--- config.mk ---
export PLATFORM = asap7
export DESIGN_NAME = hazard_ctrl
export DESIGN_NICKNAME = d
export VERILOG_FILES = /design/src/rtl/hazard_ctrl.sv
export SDC_FILE = /design/constraint.sdc
export NUM_CORES = 1
export LEC_CHECK = 0
export ABC_AREA = 1
export BUFFER_PORTS_ARGS = -buffer_cell BUFx2_ASAP7_75t_R
export CORE_MARGIN = 2
export CORE_UTILIZATION = 47
export CORNER = TC
export CTS_CLUSTER_SIZE = 12
export DETAILED_ROUTE_END_ITERATION = 16
export PLACE_DENSITY_LB_ADDON = 0.2
export SETUP_SLACK_MARGIN = 5.0
export SKIP_LAST_GASP = 1
export SLEW_MARGIN = 25
export SYNTH_ARGS = -nofsm -noshare
export SYNTH_HDL_FRONTEND = slang
export SYNTH_SLANG_ARGS = --single-unit
--- constraint.sdc ---
# times in ps, capacitances in fF
create_clock -name clk -period 390 [get_ports clk]
set_input_delay 58.5 -clock clk [delete_from_list [all_inputs] [get_ports clk]]
set_output_delay 58.5 -clock clk [all_outputs]
set_load 5 [all_outputs]
--- src/rtl/hazard_ctrl.sv ---
// rtl/hazard_ctrl.sv - MIPS 5-stage hazard, branch/jump and forwarding control (optional HAZ_PERF_CNT_EN counters)
module hazard_ctrl #(
    parameter int CNT_W = 32
) (
    input  logic             clk,
    input  logic             rst,
    input  logic [4:0]       ID_Rs,
    input  logic [4:0]       ID_Rt,
    input  logic             ID_UsesRs,
    input  logic             ID_UsesRt,
    input  logic             ID_IsBranch,
    input  logic             ID_BranchNe,
    input  logic             ID_IsJump,
    input  logic             equalR,
    input  logic [4:0]       ID_EX_Rs,
    input  logic [4:0]       ID_EX_Rt,
    input  logic [4:0]       ID_EX_Dest,
    input  logic             ID_EX_MemRead,
    input  logic             ID_EX_RegWrite,
    input  logic [4:0]       EX_MEM_Rd,
    input  logic             EX_MEM_RegWrite,
    input  logic [4:0]       MEM_WB_Rd,
    input  logic             MEM_WB_RegWrite,
    output logic             PCWrite,
    output logic             IF_ID_Write,
    output logic             ID_Bubble,
    output logic             IF_Flush,
    output logic             PCSrc,
    output logic             InstSrc,
    output logic [1:0]       ForwardA,
    output logic [1:0]       ForwardB,
    output logic [CNT_W-1:0] stall_cycles,
    output logic [CNT_W-1:0] flush_count
);

    typedef enum logic {RUN, STALL} state_t;

    state_t     state_q, state_d;
    logic [2:0] cnt_q, cnt_d;
    logic       idex_hit, exmem_hit, memwb_hit, load_use, br_taken;
    logic [2:0] branch_n, hazard_n;

    function automatic logic prod_hit(input logic rw, input logic [4:0] dst,
                                      input logic [4:0] src, input logic use_src);
        return rw && (dst != 5'd0) && use_src && (dst == src);
    endfunction

    function automatic logic [1:0] fwd_sel(input logic [4:0] src);
        if (prod_hit(EX_MEM_RegWrite, EX_MEM_Rd, src, 1'b1))
            return 2'b01;
        else if (prod_hit(MEM_WB_RegWrite, MEM_WB_Rd, src, 1'b1))
            return 2'b10;
        else
            return 2'b00;
    endfunction

    assign ForwardA = fwd_sel(ID_EX_Rs);
    assign ForwardB = fwd_sel(ID_EX_Rt);

    assign idex_hit  = prod_hit(ID_EX_RegWrite, ID_EX_Dest, ID_Rs, ID_UsesRs) ||
                       prod_hit(ID_EX_RegWrite, ID_EX_Dest, ID_Rt, ID_UsesRt);
    assign exmem_hit = prod_hit(EX_MEM_RegWrite, EX_MEM_Rd, ID_Rs, ID_UsesRs) ||
                       prod_hit(EX_MEM_RegWrite, EX_MEM_Rd, ID_Rt, ID_UsesRt);
    assign memwb_hit = prod_hit(MEM_WB_RegWrite, MEM_WB_Rd, ID_Rs, ID_UsesRs) ||
                       prod_hit(MEM_WB_RegWrite, MEM_WB_Rd, ID_Rt, ID_UsesRt);

    // Youngest matching stage sets the stall length: the branch must wait for the regfile write.
    assign branch_n = idex_hit  ? 3'd3 :
                      exmem_hit ? 3'd2 :
                      memwb_hit ? 3'd1 : 3'd0;
    assign load_use = !ID_IsBranch && ID_EX_MemRead && idex_hit;
    assign hazard_n = ID_IsBranch ? branch_n : (load_use ? 3'd1 : 3'd0);
    assign br_taken = ID_IsBranch && (ID_BranchNe ? !equalR : equalR);

    always_ff @(posedge clk) begin
        if (rst) begin
            state_q <= RUN;
            cnt_q   <= 3'd0;
        end else begin
            state_q <= state_d;
            cnt_q   <= cnt_d;
        end
    end

    // The detection cycle is the first stall cycle, so STALL covers the remaining N-1.
    always_comb begin
        state_d     = state_q;
        cnt_d       = cnt_q;
        PCWrite     = 1'b1;
        IF_ID_Write = 1'b1;
        ID_Bubble   = 1'b0;
        IF_Flush    = 1'b0;
        PCSrc       = 1'b0;
        InstSrc     = 1'b0;
        case (state_q)
            RUN: begin
                if (hazard_n != 3'd0) begin
                    PCWrite     = 1'b0;
                    IF_ID_Write = 1'b0;
                    ID_Bubble   = 1'b1;
                    cnt_d       = hazard_n - 3'd1;
                    state_d     = (hazard_n > 3'd1) ? STALL : RUN;
                end else if (ID_IsBranch) begin
                    PCSrc    = br_taken;
                    IF_Flush = br_taken;
                end else if (ID_IsJump) begin
                    InstSrc = 1'b1;
                end
            end
            STALL: begin
                PCWrite     = 1'b0;
                IF_ID_Write = 1'b0;
                ID_Bubble   = 1'b1;
                if (cnt_q <= 3'd1) begin
                    cnt_d   = 3'd0;
                    state_d = RUN;
                end else begin
                    cnt_d = cnt_q - 3'd1;
                end
            end
            default: begin
                state_d = RUN;
                cnt_d   = 3'd0;
            end
        endcase
    end

`ifdef HAZ_PERF_CNT_EN
    logic [CNT_W-1:0] stall_q, flush_q;

    always_ff @(posedge clk) begin
        if (rst) begin
            stall_q <= '0;
            flush_q <= '0;
        end else begin
            if (ID_Bubble) stall_q <= stall_q + 1'b1;
            if (IF_Flush)  flush_q <= flush_q + 1'b1;
        end
    end

    assign stall_cycles = stall_q;
    assign flush_count  = flush_q;
`else
    assign stall_cycles = '0;
    assign flush_count  = '0;
`endif

endmodule

# After elaboration in Yosys (flattened, before gate mapping)
# Index checks and enable logic that the tools add are counted.
[totals]
register_bits = 4
output_inout_bits = 74
word_cells = 77
[op_classes]
mux = 28
bitwise = 1
n_lt_le_gt_ge = 2
add_sub_neg = 2
eq_ne = 11
reduce_logical = 31
[ops]
columns = ["cell", "n"]
rows = [
  ["$eq A5 B5 Y1", 10],
  ["$logic_and A1 B1 Y1", 22],
  ["$mux W1", 15],
  ["$reduce_bool A5 Y1", 3],
  ["$mux W2", 7],
  ["$mux W3", 2],
  ["$pmux W1 S2", 3],
  ["$pmux W3 S2", 1],
  ["$le A3 B1 Y1 const B", 1],
  ["$logic_or A1 B1 Y1", 3],
  ["$reduce_bool A3 Y1", 1],
  ["$sub A2 B1 Y3 const B", 1],
  ["$sub A3 B1 Y3 const B", 1],
  ["$gt A2 B1 Y1 const B", 1],
  ["$logic_not A1 Y1", 2],
  ["$ne A2 B2 Y1 const B", 1],
  ["$not A1 Y1", 1],
]

# Logic depth before layout (Yosys ltp)
[depth]
word_depth = 13
depth_mapped = 12

# Worst setup path after synthesis
# Ideal clock, no wire load.
[synth_path]
kind = "input to output"
start = "input MEM_WB_Rd[0]"
end = "output PCWrite"
t_required_ps = 331.5
setup_slack_ps = 26.5
arrival_ps = 305.0
path_buffers = 2
stages = 11
path_cell_list = "BUFx4f -> XOR2x2 -> NOR2x2 -> NAND2x1 -> NOR2x1 -> OAI21x1 -> OAI21x1 -> NAND2x2 -> NAND2x2 -> INVx1 -> BUFx2"
[synth_via]
elab_chain_len = 12
word_cells_on_any_way = 16
classes_between = "eq/ne (2); mux (6); reduce/logical (8)"
[synth_lines]
columns = ["item", "line_no", "source"]
rows = [
  ["from (decl)", "22", "input logic [4:0] MEM_WB_Rd,"],
  ["$reduce_bool A5 Y1", "45", "return rw && (dst != 5'd0) && use_src && (dst == src);"],
  ["$logic_and A1 B1 Y1 (3 in series)", "45", ""],
  ["$logic_or A1 B1 Y1 *", "64", "assign memwb_hit = prod_hit(MEM_WB_RegWrite, MEM_WB_Rd, ID_Rs, ID_UsesRs) ||"],
  ["$mux W1 *", "70", "memwb_hit ? 3'd1 : 3'd0;"],
  ["$mux W2 *", "69", "exmem_hit ? 3'd2 :"],
  ["$mux W2 *", "68", "assign branch_n = idex_hit ? 3'd3 :"],
  ["$mux W2 *", "72", "assign hazard_n = ID_IsBranch ? branch_n : (load_use ? 3'd1 : 3'd0);"],
  ["$reduce_bool A3 Y1 *", "97", "if (hazard_n != 3'd0) begin"],
  ["$mux W1 *", "-", ""],
  ["$pmux W1 S2 *", "-", ""],
  ["to (decl)", "24", "output logic PCWrite,"],
]
# Mark *: on every way between the ends. The rest lies on a longest branch, timed or not.

# Worst setup path after layout
[layout_path]
start = "input ID_Rs[4]"
end = "output PCSrc"
[layout_via]
elab_chain_len = 10
word_cells_on_any_way = 18
classes_between = "eq/ne (3); mux (7); reduce/logical (8)"
[layout_lines]
columns = ["item", "line_no", "source"]
rows = [
  ["from (decl)", "7", "input logic [4:0] ID_Rs,"],
  ["$eq A5 B5 Y1", "45", ""],
  ["$logic_and A1 B1 Y1", "45", ""],
  ["$logic_or A1 B1 Y1", "64", ""],
  ["$mux W1", "70", ""],
  ["$mux W2", "69", ""],
  ["$mux W2", "68", ""],
  ["$mux W2 *", "72", ""],
  ["$reduce_bool A3 Y1 *", "97", ""],
  ["$mux W1 *", "97", ""],
  ["$mux W1 *", "95", "case (state_q)"],
  ["to (decl)", "28", "output logic PCSrc,"],
]
# Marks and branches as above.

==> out/results.ini <==
[run_status]
status = finished clean

[layout]
multiInputGateArea_um2 = 18.4
fillers = 371
area.growth.synth_to_final_pct = 11.6
nets = 353
drive_above_1_share_pct = 41.1
register_area_um2 = 1.17
antenna_cells = 0

[logic_synthesis]
async_reset_ff_share_pct = 0
syn_avg_cell_area_um2 = 0.104
synth_commonest_cells = 67 x BUFx2, 29 x XNOR2x2, 26 x INVx1, 25 x NAND2x1, 17 x NOR2x1
synth.most_common_cell = BUFx2
synth_top_area_share_pct = 18.4
synth_area_leader_cell = BUFx2
synthTopCellsByArea = BUFx2 18%, XNOR2x2 18%, XOR2x2 9.1%, NAND2x1 8.3%, NOR2x1 5.6%
yosys_warnings = 1
syn_inst = 254
synth_cell_type_count = 25
synth-seq-area-share_pct = 4.40
syn_area_um2 = 26.5
ys.flop_type = DFFHQNx1
synth-seq-cells = 4

[place]
gp_congestion = 0.530
hpwl_um = 594
numPortBuffers = 56
preCtsSetupSlack_ps = 30.4

[clocking]
path_clk_slew_ps = 9
h-tree-depth = 1
cts_buffers = 3
postCtsSetupBuffers = 0
clkLatencyLatePin_ps = 34
cts_hold_buf = 0
cts_tree = built
clockBufferDepth = 2
cts-resized-gates = 0
cts.sink_count = 4
cts_root_buffer = BUFx2

[sta]
post-route-period-util_pct = 92.0
drv_slew = 0
setup_ws_ps = 31.4
tns_ps = 0
grt_setup_unrepaired = no
worstMarginPinSlew_ps = 49.3
finalSetupViolCount = 0
clock.fmax_ghz = 2.79
timing.slew.headroom_pct = 84.6
final-hold-violation-count = 0
clock_skew_ps = 1.38
fin_crit_ps = 359

[die]
die_y_um = 11.5
rows = 27
chipWidth_um = 11.5
fp.coreArea_um2 = 54.3
die_area_um2 = 132
io_pins = 121
start_util_pct = 48.8

[grt]
grt_max_degree = 7
grt.overflow.total = 0
grt_pass1_wl_um = 935
grt_pass1_vias = 1819
grt_usage_pct = 5.44

[routing]
avgViaCountPerCell = 5.01
vias = 1793
drc = 0
drt_iter0_markers = 4
wl_um = 623
first_pass_iters = 2
antenna_left = 0
wl_per_cell_um = 1.74

[critical_path]
cpMaxStageDelayCell = XNOR2x2
worstPathRequired_ps = 332
cp_max_fo = 4
criticalPathCategory = input pin to primary output
timing.rr.start = state_q
end_kind = primary output
crit_chain = BUFx2 -> XNOR2x2 -> NAND2x1 -> NOR3x1 -> OAI21x1 -> OAI21x1 -> NAND2x2 -> AND4x2 -> BUFx2
path_buf_inv = 2
slowest_delay_ps = 38
reg2regPathDepth = 5
worstPathArrival_ps = 300
startpoint_type = input pin
worstSetupStartpoint = ID_Rs[4]
crit_cells = 9
worst_path_dominant_cell_family = simple AND/OR/NAND/NOR gates
endpoint = PCSrc
r2r-end = cnt_q[0]
r2r_slack_ps = 221

[power_and_ir_drop]
p_leak_nw = 20.7
p_per_area_nw_per_um2 = 3740
peakVddDrop_mv = 0.584

[worst_hold_path]
min_from = rst
holdCritPathClass = input pin to flop
hold_depth = 2

[run]
cap_viol_max_count = 0

report_power, final:
part | switching, mW | total [mW] | internal [mW]
sequential | 0.000181 | 0.0129 | 0.0127
combinational | 0.0531 | 0.0854 | 0.0322
clock | 0.00477 | 0.0125 | 0.00772
worst min path at each step:
stage / to / slack (ps)
after floorplan: cnt_q[1] / 53
after global placement: cnt_q[2] / 68
after detailed placement: cnt_q[2] / 68
after CTS: cnt_q[1] / 35
after global routing: cnt_q[1] / 35
final: cnt_q[1] / 36
worst reg2reg max path, stage delays in order, from the launching register on:
cell,delay (ps)
DFFHQNx1,46
INVx1,28
AOI21x1,29
NAND2x2,27
NOR2x2,16
NOR2x2,10
through the flow:
step	power (mW)	area [um^2]	hold slack (ps)	std cells	util, %
after floorplan	0.0937	29.3	53.2	317	-
after global placement	0.0978	29.4	68.4	355	54.1
after detailed placement	0.0980	29.4	68.4	355	54.1
after CTS	0.110	29.6	35.2	358	54.5
after global routing	0.115	29.6	35.3	358	54.5
final	0.111	29.6	35.5	358	54.5
state kept, by name (all words and copies together) (netlist names):
signal / flops
cnt_q: 3
state_q: 1
layer usage:
layer / global-route usage [%] / wire, um
M2: 9.65 / 212
M3: 10.3 / 259
M4: 3.29 / 70
M5: 3.66 / 81
M6: 0 / 0
M7: 0 / 0
cell type report:
type / instances / area share, %
clock buffer: 3 / 0.739
inverter: 29 / 4.44
multi-input combinational: 148 / 62.3
sequential: 4 / 3.94
tap: 54 / 5.32
tie: 64 / 9.46
timing repair buffer: 56 / 13.8
placed cells by master, fill, tap and decap left out, drive strengths merged:
cell    count
TIELO      64
BUF        59
XNOR2      33
NAND2      31
INV        29
NOR2       21
XOR2       15
AOI21      11
OAI21       7
NOR3        6
OA21        5
OR3         4
AND3        4
DFFHQN      4
NAND3       3
AND2        3
AND4        3
OR4         2
cells by family (layout without fill, tap and decap cells):
kind of cell / Yosys count / count (layout) / share of synthesized area (%)
compound gates: 23 / 23 / 9.85
other cells: 1 / 64 / 0.165
simple gates: 77 / 77 / 30.4
flops: 4 / 4 / 4.40
xor+xnor: 48 / 48 / 29.3
buf+inv: 101 / 88 / 25.9
Note: power is estimated with default switching activity, not from simulation.
